==> config.mk <==
export PLATFORM = ihp-sg13g2
export DESIGN_NAME = game_scene_ctrl
export DESIGN_NICKNAME = d
export VERILOG_FILES = /design/src/rtl/game_scene_ctrl.sv
export SDC_FILE = /design/constraint.sdc
export NUM_CORES = 1
export LEC_CHECK = 0
export ABC_CLOCK_PERIOD_IN_PS = 1400
export BUFFER_PORTS_ARGS = -buffer_cell sg13g2_buf_2
export CAP_MARGIN = 20
export CELL_PAD_IN_SITES_DETAIL_PLACEMENT = 1
export CELL_PAD_IN_SITES_GLOBAL_PLACEMENT = 2
export CORE_ASPECT_RATIO = 0.7
export CORE_MARGIN = 25
export CORE_UTILIZATION = 38
export DETAILED_ROUTE_END_ITERATION = 8
export GPL_TIMING_DRIVEN = 0
export PLACE_DENSITY = 0.84
export SLEW_MARGIN = 20
export SYNTH_ARGS = -nofsm -noshare
export SYNTH_HDL_FRONTEND = slang
export SYNTH_SLANG_ARGS = --single-unit
==> constraint.sdc <==
create_clock -name work_clk -period 1.4 [get_ports work_clk]
set_input_delay 0.21 -clock work_clk [delete_from_list [all_inputs] [get_ports work_clk]]
set_output_delay 0.21 -clock work_clk [all_outputs]
set_load 0.02 [all_outputs]
==> src/rtl/game_scene_ctrl.sv <==
// BuildingDrops game-flow controller: TITLE/PLAY/OVER scene FSM with a
// debounced start button, lives and tower-height tracking.
module game_scene_ctrl #(
    parameter int LIVES      = 3,
    parameter int OVER_TICKS = 100,
    parameter int DEBOUNCE   = 4
) (
    input  logic       work_clk,
    input  logic       rst,
    input  logic       btn_start,
    input  logic       drop_ok,
    input  logic       drop_miss,
    output logic [1:0] scene,
    output logic [3:0] lives_left,
    output logic [7:0] tower_height,
    output logic       new_game
);

    localparam int DW = (DEBOUNCE > 1) ? $clog2(DEBOUNCE) : 1;
    localparam int TW = (OVER_TICKS > 1) ? $clog2(OVER_TICKS) : 1;
    localparam logic [DW-1:0] DB_LAST    = DW'(DEBOUNCE - 1);
    localparam logic [TW-1:0] T_LAST     = TW'(OVER_TICKS - 1);
    localparam logic [3:0]    LIVES_INIT = 4'(LIVES);

    typedef enum logic [1:0] {
        S_TITLE = 2'd0,
        S_PLAY  = 2'd1,
        S_OVER  = 2'd2
    } state_t;

    logic [1:0]    sync_q;
    logic [DW-1:0] db_cnt;
    logic          db_level;
    logic          db_prev;
    logic          press;

    state_t        state_q, state_d;
    logic [3:0]    lives_q, lives_d;
    logic [7:0]    height_q, height_d;
    logic [TW-1:0] timer_q, timer_d;
    logic          new_game_q, new_game_d;

    // Level only moves after DEBOUNCE consecutive disagreeing samples.
    always_ff @(posedge work_clk) begin
        if (rst) begin
            sync_q   <= 2'b00;
            db_cnt   <= '0;
            db_level <= 1'b0;
            db_prev  <= 1'b0;
        end else begin
            sync_q  <= {sync_q[0], btn_start};
            db_prev <= db_level;
            if (sync_q[1] == db_level) begin
                db_cnt <= '0;
            end else if (db_cnt == DB_LAST) begin
                db_level <= sync_q[1];
                db_cnt   <= '0;
            end else begin
                db_cnt <= db_cnt + 1'b1;
            end
        end
    end

    assign press = db_level & ~db_prev;

    always_ff @(posedge work_clk) begin
        if (rst) begin
            state_q    <= S_TITLE;
            lives_q    <= 4'd0;
            height_q   <= 8'd0;
            timer_q    <= '0;
            new_game_q <= 1'b0;
        end else begin
            state_q    <= state_d;
            lives_q    <= lives_d;
            height_q   <= height_d;
            timer_q    <= timer_d;
            new_game_q <= new_game_d;
        end
    end

    always_comb begin
        state_d    = state_q;
        lives_d    = lives_q;
        height_d   = height_q;
        timer_d    = timer_q;
        new_game_d = 1'b0;
        case (state_q)
            S_TITLE: begin
                if (press) begin
                    state_d    = S_PLAY;
                    lives_d    = LIVES_INIT;
                    height_d   = 8'd0;
                    new_game_d = 1'b1;
                end
            end
            S_PLAY: begin
                // A miss in the same cycle as a landing takes priority.
                if (drop_miss) begin
                    if (lives_q <= 4'd1) begin
                        lives_d = 4'd0;
                        state_d = S_OVER;
                        timer_d = '0;
                    end else begin
                        lives_d = lives_q - 4'd1;
                    end
                end else if (drop_ok && height_q != 8'hFF) begin
                    height_d = height_q + 8'd1;
                end
            end
            S_OVER: begin
                if (press || timer_q == T_LAST) begin
                    state_d = S_TITLE;
                end else begin
                    timer_d = timer_q + 1'b1;
                end
            end
            default: state_d = S_TITLE;
        endcase
    end

    assign scene        = state_q;
    assign lives_left   = lives_q;
    assign tower_height = height_q;
    assign new_game     = new_game_q;

endmodule

# Word-level counts from Yosys, hierarchy flattened
# Cells that the tools add are included.
[totals]
register_bits = 28
latch_bits = 0
ram_bits = 0
mem_bits_ro = 0
input_bits = 5
out_inout_bits = 15
word_cells = 61
memories = 0
[op_classes]
addsub = 4
n_mul = 0
n_div = 0
n_lt_le_gt_ge = 1
n_eq_ne = 13
shift = 0
muxes = 18
n_bitwise = 4
reduce_logical = 12
[op_table]
columns = ["cell", "n"]
rows = [
  ["two-way mux 8 bit", 3],
  ["two-way mux 7 bit", 3],
  ["case mux 8 bit (2 select lines)", 1],
  ["!= test 2 bit, second input constant", 7],
  ["case mux 7 bit (2 select lines)", 1],
  ["two-way mux 4 bit", 3],
  ["AND reduction 4 bit", 3],
  ["adder 8 x 1 -> 8 bit, second input constant", 1],
  ["two-way mux 2 bit", 4],
  ["!= test 8 bit, second input constant", 1],
  ["case mux 4 bit (2 select lines)", 1],
  ["adder 7 x 1 -> 7 bit, second input constant", 1],
  ["equality test 7 bit, second input constant", 1],
  ["case mux 2 bit (3 select lines)", 1],
  ["equality test 2 bit, second input constant", 2],
  ["less-or-equal comparator 4 x 1 -> 1 bit, second input constant", 1],
  ["nonzero test 2 bit", 2],
  ["subtractor 4 x 1 -> 4 bit, second input constant", 1],
  ["NOT 1 bit", 3],
  ["AND reduction 3 bit", 1],
  ["OR reduction 3 bit", 1],
  ["adder 2 x 1 -> 2 bit, second input constant", 1],
  ["equality test 2 x 1 -> 1 bit, second input constant", 1],
  ["logical NOT 2 bit", 1],
  ["other kinds (7)", 7],
]

# Logic depth before layout (Yosys ltp)
# Gate-level depths: netlist of the first run.
[logic_depth]
ltp_word = 5
mapped_depth = 5
mapped_depth_nobuf = 5

# Least setup slack after synthesis of the first run
# No wires, ideal clock.
[synth_timing]
path_kind = "register -> register"
startpoint = "register state_q[1] (netlist: scene[1])"
endpoint = "register timer_q[1]"
setup_ns = 0.122
arrival_ns = 0.907
t_required_ns = 1.278
slack_ns = 0.372
path_stages_with_launch = 6
n_path_buf = 0
period_less_slack_ns = 1.028
cell_sequence = "dfrbpq_1 -> inv_1 -> nor3_1 -> a21oi_1 -> nor2b_1 -> mux2_1"
[synth_between]
elab_chain_cells = 3
word_cells_on_any_way = 8
classes_between = "eq/ne (5); mux (1); reduce/logical (2)"
[synth_rtl]
columns = ["item", "line", "text"]
rows = [
  ["from (decl)", "37", "state_t state_q, state_d;"],
  ["from (signal assigned)", "74", "state_q <= state_d;"],
  ["equality test 2 bit / equality test 2 x 1 -> 1 bit (equally long branches)", "88", "case (state_q)"],
  ["!= test 2 bit (no line) / nonzero test 2 bit (equally long branches)", "-", ""],
  ["AND reduction 4 bit (no line)", "-", ""],
  ["to (signal assigned)", "77", "timer_q <= timer_d;"],
  ["to (decl)", "40", "logic [TW-1:0] timer_q, timer_d;"],
]
# Parallel ways exist; a longest one is shown, timed or not.
# A chain may end at the register's enable or synchronous reset.

# Worst setup path in the final report of the first run
[layout_timing]
startpoint = "register state_q[0] (netlist: scene[0])"
endpoint = "register height_q[3] (netlist: tower_height[3])"
[layout_between]
elab_chain_cells = 3
word_cells_on_any_way = 8
classes_between = "eq/ne (4); mux (1); reduce/logical (3)"
[layout_rtl]
columns = ["item", "line", "text"]
rows = [
  ["equality test 2 x 1 -> 1 bit / logical NOT 2 bit (equally long branches)", "88", ""],
  ["!= test 2 bit (no line) / nonzero test 2 bit (equally long branches)", "-", ""],
  ["AND reduction 4 bit (no line)", "-", ""],
  ["to (signal assigned)", "76", "height_q <= height_d;"],
  ["to (decl)", "39", "logic [7:0] height_q, height_d;"],
]
# Parallel ways exist; a longest one is shown, timed or not.

==> flow_summary.ini, run 1 <==
[run_status]
status = complete, no violations

[sta]
period_minus_slack_ns = 1.243
hold_violations = 0
fin_skew_ns = 0.003882
fmax_mhz = 804.8
maxSlewViolCount = 0
timing.final.crit_share_pct = 88.76
fin_worst_hold_slack_ns = 0.1728
worst_pin_slew_ns = 0.3557
fin_ws_ns = 0.1574
setup_viol = 0
relSlewSlack_pct = 85.81
rsz0062_at_grt = no
fin_setup_tns_ns = 0
drv_fanout = 0

[floorplan]
die_w_um = 149.7
dieHeight_um = 119.8
initial_core_util_pct = 39.27
rows = 18
tap_cells = 0
coreArea_um2 = 6728
io_pins = 20
die_area_um2 = 17920

[detailed_routing]
ant_nets = 0
wire_per_inst_um = 25.05
remaining_drc_errors = 0
dr.pass1.iters = 4
vias = 1253
avgViaCountPerCell = 5.721
wl_um = 5487
drt-initial-drc-count = 79

[layout]
final_area_um2 = 3114
design.final.nets = 226
fin_util_pct = 46.28
syn_to_final_growth_pct = 17.86
n_fill_cell = 493
drive_above_1_share_pct = 13.70
multiInputGateArea_um2 = 1183
layout.cells.non_filler = 219
diodes = 0
regArea_um2 = 1372

[synth]
synthTopCellsByArea = dfrbpq_1, a21oi_1, nor3_1, nor2_1, nand2_1
synth_area_per_cell_um2 = 16.11
ys_ff_latch = 28
yosys.area_share.simple_pct = 28.71
yosys.cell_types.count = 28
synth_area_um2 = 2642
yosysTopAreaCell = dfrbpq_1
netlist_instances = 164
yosysTopAreaCellShare_pct = 51.92
yosys_warnings = 1
synth_compound_area_share_pct = 11.20
synth_comb_area_leader = simple AND/OR/NAND/NOR gates
synth.area.mux_share_pct = 2.129
ys_seq_area_share_pct = 51.92
synthXorXnorAreaFrac_pct = 2.747

[grt]
overflow = 0
metal3_usage_pct = 6.592
groute.usage.overall_pct = 4.447
grt_max_degree = 9
grt_pass1_vias = 1338
use_metal2_pct = 11.82
grt_pass1_wl_um = 8877
antenna_found_initial = 0
gr-usage-metal4_pct = 0
busiest_layer = Metal2

[clocking]
clk_path_buf_depth = 2
root_buffer = buf_4
clk_latency_ns = 0.19
htreeDepth = 2
cts_buffers = 5
clk_pin_slew_ns = 0.05
cts_tree = built
cts_sinks = 28
holdBufCountCts = 0

[power_and_ir_drop]
fin_total_pwr_mw = 1.402
p_per_area_nw_per_um2 = 450.2
peakVddDrop_mv = 2.344
leakage_nw = 213.4

[placement]
port_buffers = 19
dp_cells = 214
placed_cell_area_um2 = 3039
dpl.hpwl_um = 4499
place_worst_setup_slack_ns = 0.1059
gp_congestion = 0.4870

[worst_setup_path]
worst-endpoint-required_ns = 1.44
worst-setup-path-type = flop to flop
end_kind = flop
r2r.worst_path.cells = 6
arrival_ns = 1.29
startpoint_type = flop
critPathMaxFanout = 8

[hold_path]
whs_path_depth = 2
min_path_type = primary input to flop

[flow_run]
maxCapViolCount = 0
[final cells by class]
cell class	instances	area share, %
Clock buffer	5	2.331
Multi-Input combinational cell	121	38.00
Inverter	12	2.098
Buffer	2	0.4662
Tie cell	28	6.527
Sequential cell	28	44.06
Timing Repair Buffer	23	6.527
[final timing paths]
check             startpoint              end  slack [ns]
setup / recovery    scene[0]  tower_height[3]        0.16
hold / removal     btn_start        sync_q[0]        0.17
hold reg to reg     scene[1]         new_game        0.26
setup reg to reg    scene[0]  tower_height[3]        0.16
[report_power, final]
part,switching [mW],internal [mW]
clock,0.156,0.132
sequential,0.00124,1.08
combinational,0.0229,0.00819
total,0.180,1.22
[cell families (layout without fill, tap and decap cells)]
| kind of cell | Yosys count | in the layout |
|---|---|---|
| AO/OA/AOI/OAI | 30 | 30 |
| XOR/XNOR | 5 | 5 |
| buffers and inverters | 14 | 42 |
| flip-flops | 28 | 28 |
| multiplexers | 3 | 3 |
| other | 1 | 28 |
| AND/OR/NAND/NOR | 83 | 83 |
[cell usage after synthesis]
| cell type | number |
|---|---|
| nor2b_1 | 5 |
| inv_1 | 12 |
| nor2_2 | 1 |
| nand3_1 | 4 |
| nor2_1 | 17 |
| nor2b_2 | 3 |
| nor4_1 | 1 |
| buf_1 | 2 |
| mux2_2 | 1 |
| or2_1 | 2 |
| or4_1 | 1 |
| tiehi | 1 |
| dfrbpq_1 | 28 |
| nand3b_1 | 2 |
| o21ai_1 | 8 |
| a221oi_1 | 3 |
| a21o_1 | 2 |
| xnor2_1 | 5 |
| mux2_1 | 2 |
| and3_1 | 1 |
| and4_1 | 1 |
| nand2_1 | 12 |
| a21oi_1 | 17 |
| and2_1 | 6 |
| nor3_1 | 14 |
| nand2b_1 | 4 |
| or3_1 | 3 |
| nand4_1 | 6 |
[flip-flops by register name, summed over array words and instances, names as in the netlist]
register	count
sync_q	2
db_level	1
lives_left	4
scene	2
new_game	1
timer_q	7
tower_height	8
db_cnt	2
db_prev	1
[worst max-delay path: stages (launching register included)]
cell      delay, ns
dfrbpq_1       0.26
nor2b_2        0.17
buf_2          0.16
nand2_1        0.09
nor2_2         0.14
nand2b_1       0.09
a221oi_1       0.18
[what timing repair did]
item,4_1_cts,5_1_grt
gates resized for setup,0,1
setup buffers,0,0
setup endpoints to repair,0,1
[cells in the final DEF (no fill, tap or decap), drive strengths merged]
cell	n
a21oi	17
a21o	2
or2	2
nand4	6
nand2b	4
or3	3
nand2	12
or4	1
nor4	1
nor3	14
a221oi	3
mux2	3
and3	1
buf	30
xnor2	5
and2	6
nand3	4
and4	1
o21ai	8
inv	12
nand3b	2
nor2	18
tiehi	28
dfrbpq	28
nor2b	8
[routing by layer]
metal   share of wire, %  wire length (um)  up-vias
Metal5                 0                 0        -
Metal4              0.55                30        0
Metal1                 -                 -      679
Metal3                42              2287        6
Metal2                58              3169      568
Power figures use the tool's default switching activity.
==> inputs of run 2 (changes only) <==
Settings changed: CORE_ASPECT_RATIO 0.7 to unset.
==> flow_summary.ini, run 2 (synthesized netlist as in run 1, its figures left out) <==
[grt]
busiest_layer = Metal2
overflow = 0
groute.usage.overall_pct = 4.227
grt_max_degree = 9
metal3_usage_pct = 6.420
antenna_found_initial = 0
use_metal2_pct = 11.02
grt_pass1_wl_um = 8395
grt_pass1_vias = 1333
gr-usage-metal4_pct = 0

[worst_setup_path]
critPathMaxFanout = 8
arrival_ns = 1.32
r2r.worst_path.cells = 6
worst-setup-path-type = flop to flop
r2r_start = scene[0]
startpoint_type = flop
end_kind = flop
crit_path_start = scene[0]
worst-endpoint-required_ns = 1.46

[sta]
worst_pin_slew_ns = 0.3529
relSlewSlack_pct = 85.93
fin_ws_ns = 0.1445
hold_violations = 0
fin_skew_ns = 0.003653
period_minus_slack_ns = 1.255
fmax_mhz = 796.5
fin_setup_tns_ns = 0
rsz0062_at_grt = no
timing.final.crit_share_pct = 89.68
drv_fanout = 0
setup_viol = 0
maxSlewViolCount = 0

[layout]
n_fill_cell = 475
design.final.nets = 226
regArea_um2 = 1372
multiInputGateArea_um2 = 1183
layout.cells.most_common_list = dfrbpq_1, tiehi, buf_2
largest_register_ffs = 8
diodes = 0
syn_to_final_growth_pct = 17.79
drive_above_1_share_pct = 13.24
fin_util_pct = 47.48

[hold_path]
min_path_type = primary input to flop
min_from = btn_start
whs_path_depth = 2

[clocking]
cts_tree = built
root_buffer = buf_4
htreeDepth = 2
clk_pin_slew_ns = 0.05
postCtsSetupRepairBufs = 0
holdBufCountCts = 0
cts_buffers = 5
post_cts_resized = 0
cts_sinks = 28
clk_path_buf_depth = 2
clk_latency_ns = 0.20

[power_and_ir_drop]
leakage_nw = 201.8
clockPowerShare_pct = 21.7
p_per_area_nw_per_um2 = 455.7
pwr-share-comb_pct = 2.1
peakVddDrop_mv = 4.392
fin_total_pwr_mw = 1.418
switching_share_pct = 13.90
seqPwrFrac_pct = 76.2
switchingPower_mw = 0.1971
internal_power_mw = 1.221

[detailed_routing]
vias = 1261
dr.pass1.iters = 5
ant_nets = 0
avgViaCountPerCell = 5.758
remaining_drc_errors = 0
drt-initial-drc-count = 40
wire_per_inst_um = 24.11
wl_um = 5280

[placement]
gp_congestion = 0.4877
place_worst_setup_slack_ns = 0.1800
port_buffers = 19
dpl.hpwl_um = 4176

[floorplan]
die_area_um2 = 17790
die_w_um = 133.4
initial_core_util_pct = 40.31
coreArea_um2 = 6554
tap_cells = 0
rows = 21
dieHeight_um = 133.4
io_pins = 20

[flow_run]
maxCapViolCount = 0

[run_status]
status = complete, no violations
run 2: worst paths after layout:
check / endpoint / slack, ns
worst max-delay path: tower_height[5] / 0.14
worst max register to register: tower_height[5] / 0.14
worst min register to register: sync_q[1] / 0.27
worst min-delay path: sync_q[0] / 0.16
run 2: power groups by stage:
stage          Combinational (mW)  Sequential (mW)  Clock (mW)
3_5_place_dp               0.0294             1.10           0
2_1_floorplan              0.0177             1.10           0
5_1_grt                    0.0345             1.08       0.352
6_report                   0.0297             1.08       0.307
3_3_place_gp               0.0274             1.10           0
4_1_cts                    0.0294             1.08       0.322
run 2: routing by layer:
layer,routed length [um],up-vias
Metal5,0,-
Metal2,2897,571
Metal1,-,671
Metal4,98,0
Metal3,2284,19
run 2: area by class of cell:
cell class / count / share of cell area [%]
Tie cell: 28 / 6.531
Multi-Input combinational cell: 121 / 38.02
Inverter: 12 / 2.099
Timing Repair Buffer: 23 / 6.472
Sequential cell: 28 / 44.08
Clock buffer: 5 / 2.332
Buffer: 2 / 0.4665
run 2: worst max-delay path, cell delays in order, from the launching register on:
cell	delay [ns]
dfrbpq_1	0.27
nor2b_2	0.16
buf_1	0.19
nand2_1	0.10
nor2_2	0.14
nand2b_1	0.10
a221oi_1	0.16
run 2: through the flow:
step | hold slack [ns] | instances | instance area (um2)
after floorplan | 0.2464 | 191 | 2838
after global placement | 0.2542 | 210 | 3010
after detailed placement | 0.2609 | 214 | 3039
after CTS | 0.1600 | 219 | 3112
after global routing | 0.1594 | 219 | 3112
final | 0.1611 | 219 | 3112
==> inputs of run 3 (changes only) <==
Settings changed: CAP_MARGIN 20 to unset, CORE_UTILIZATION 38 to 35, CTS_CLUSTER_SIZE set to 5, PLACE_DENSITY 0.84 to 0.78.
==> flow_summary.ini, run 3 (synthesized netlist as in run 1, its figures left out) <==
[power_and_ir_drop]
leakage_nw = 241.5
peakVddDrop_mv = 2.774
p_per_area_nw_per_um2 = 455.0

[floorplan]
die_area_um2 = 18740
coreArea_um2 = 7185
initial_core_util_pct = 36.77
die_w_um = 136.9
io_pins = 20
dieHeight_um = 136.9
tap_cells = 0
rows = 22

[layout]
final_area_um2 = 3114
n_fill_cell = 524
largest_register_ffs = 8
syn_to_final_growth_pct = 17.86
multiInputGateArea_um2 = 1183
regArea_um2 = 1372
diodes = 0
design.final.nets = 226
drive_above_1_share_pct = 13.70
layout.cells.most_common_list = dfrbpq_1, tiehi, buf_2

[flow_run]
maxCapViolCount = 0

[clocking]
post_cts_resized = 0
root_buffer = buf_4
cts_tree = built
clk_latency_ns = 0.20
cts_sinks = 28
clk_pin_slew_ns = 0.05
postCtsSetupRepairBufs = 0
cts_buffers = 5
clk_path_buf_depth = 2
holdBufCountCts = 0
htreeDepth = 2

[sta]
fin_setup_tns_ns = 0
period_minus_slack_ns = 1.254
drv_fanout = 0
maxSlewViolCount = 0
rsz0062_at_grt = no
worst_pin_slew_ns = 0.3455
fmax_mhz = 797.8
timing.final.crit_share_pct = 89.54
fin_skew_ns = 0.007323
hold_violations = 0
setup_viol = 0
relSlewSlack_pct = 86.22

[grt]
grt_pass1_wl_um = 8186
antenna_found_initial = 0
grt_pass1_vias = 1257
groute.usage.overall_pct = 3.830
overflow = 0
grt_max_degree = 9

[detailed_routing]
drt-initial-drc-count = 50
vias = 1261
ant_nets = 0
dr.pass1.iters = 4
wire_per_inst_um = 24.08
remaining_drc_errors = 0
wl_um = 5273
metal2Wirelength_um = 3012
highest_layer = Metal4
wl_metal4_um = 96
wl_metal3_um = 2164
avgViaCountPerCell = 5.758

[hold_path]
min_from = btn_start
min_path_type = primary input to flop
whs_path_depth = 2
worst_hold_path.endpoint = sync_q[0]

[worst_setup_path]
r2r.worst_path.cells = 6
arrival_ns = 1.31
end_kind = flop
r2r_start = scene[0]
startpoint_type = flop
critPathMaxFanout = 8
worst-setup-path-type = flop to flop
worst-r2r-setup-slack_ns = 0.15
r2r-end = tower_height[5]
worst-endpoint-required_ns = 1.46

[placement]
gp_congestion = 0.4748
dpl.hpwl_um = 4184
placed_cell_area_um2 = 3039
port_buffers = 19

[run_status]
status = complete, no violations
-- run 3: cell types whose count changed in the layout (fill, tap and decap cells not counted) --
cell   previous run  this run
buf_2            19        20
buf_1             6         5
-- run 3: metrics by stage --
stage,hold slack (ns),std cells,setup WS (ns),util (%),power [mW]
finish,0.1625,219,0.1465,43.33,1.417
global route,0.1553,219,0.03029,43.33,1.455
CTS,0.1565,219,0.08652,43.31,1.429
detailed placement,0.2574,214,0.1012,42.30,1.127
global placement,0.2517,210,0.2615,41.89,1.125
floorplan,0.2464,191,0.3716,-,1.115
-- run 3: how the worst max path moves through the flow --
stage,from,endpoint,slack (ns),cells after the start
finish,scene[0],tower_height[5],0.15,6
global route,scene[1],timer_q[6],0.03,6
CTS,scene[0],tower_height[5],0.09,6
detailed placement,scene[0],tower_height[5],0.10,6
global placement,drop_miss,timer_q[6],0.26,6
floorplan,scene[1],timer_q[1],0.37,5
-- run 3: routing by layer --
metal   vias up  GRT usage [%]
Metal5        -              0
Metal4        0              0
Metal3       30          5.589
Metal2      556          10.27
Metal1      675              -
-- run 3: final cells by class --
class / count / area share [%]
repair buffers: 23 / 6.527
plain buffers: 2 / 0.4662
flip-flops and latches: 28 / 44.06
tie cells: 28 / 6.527
inverters: 12 / 2.098
clock buffers: 5 / 2.331
multi-input cells: 121 / 38.00
-- run 3: where the power goes --
group | switching (mW) | internal, mW
logic | 0.0216 | 0.00819
clock network | 0.173 | 0.133
registers | 0.00117 | 1.08
-- run 3: critical path, stage by stage (launching register included) --
cell      delay (ns)
dfrbpq_1        0.27
nor2b_2         0.18
buf_2           0.17
nand2_1         0.09
nor2_2          0.14
nand2b_1        0.09
a221oi_1        0.17
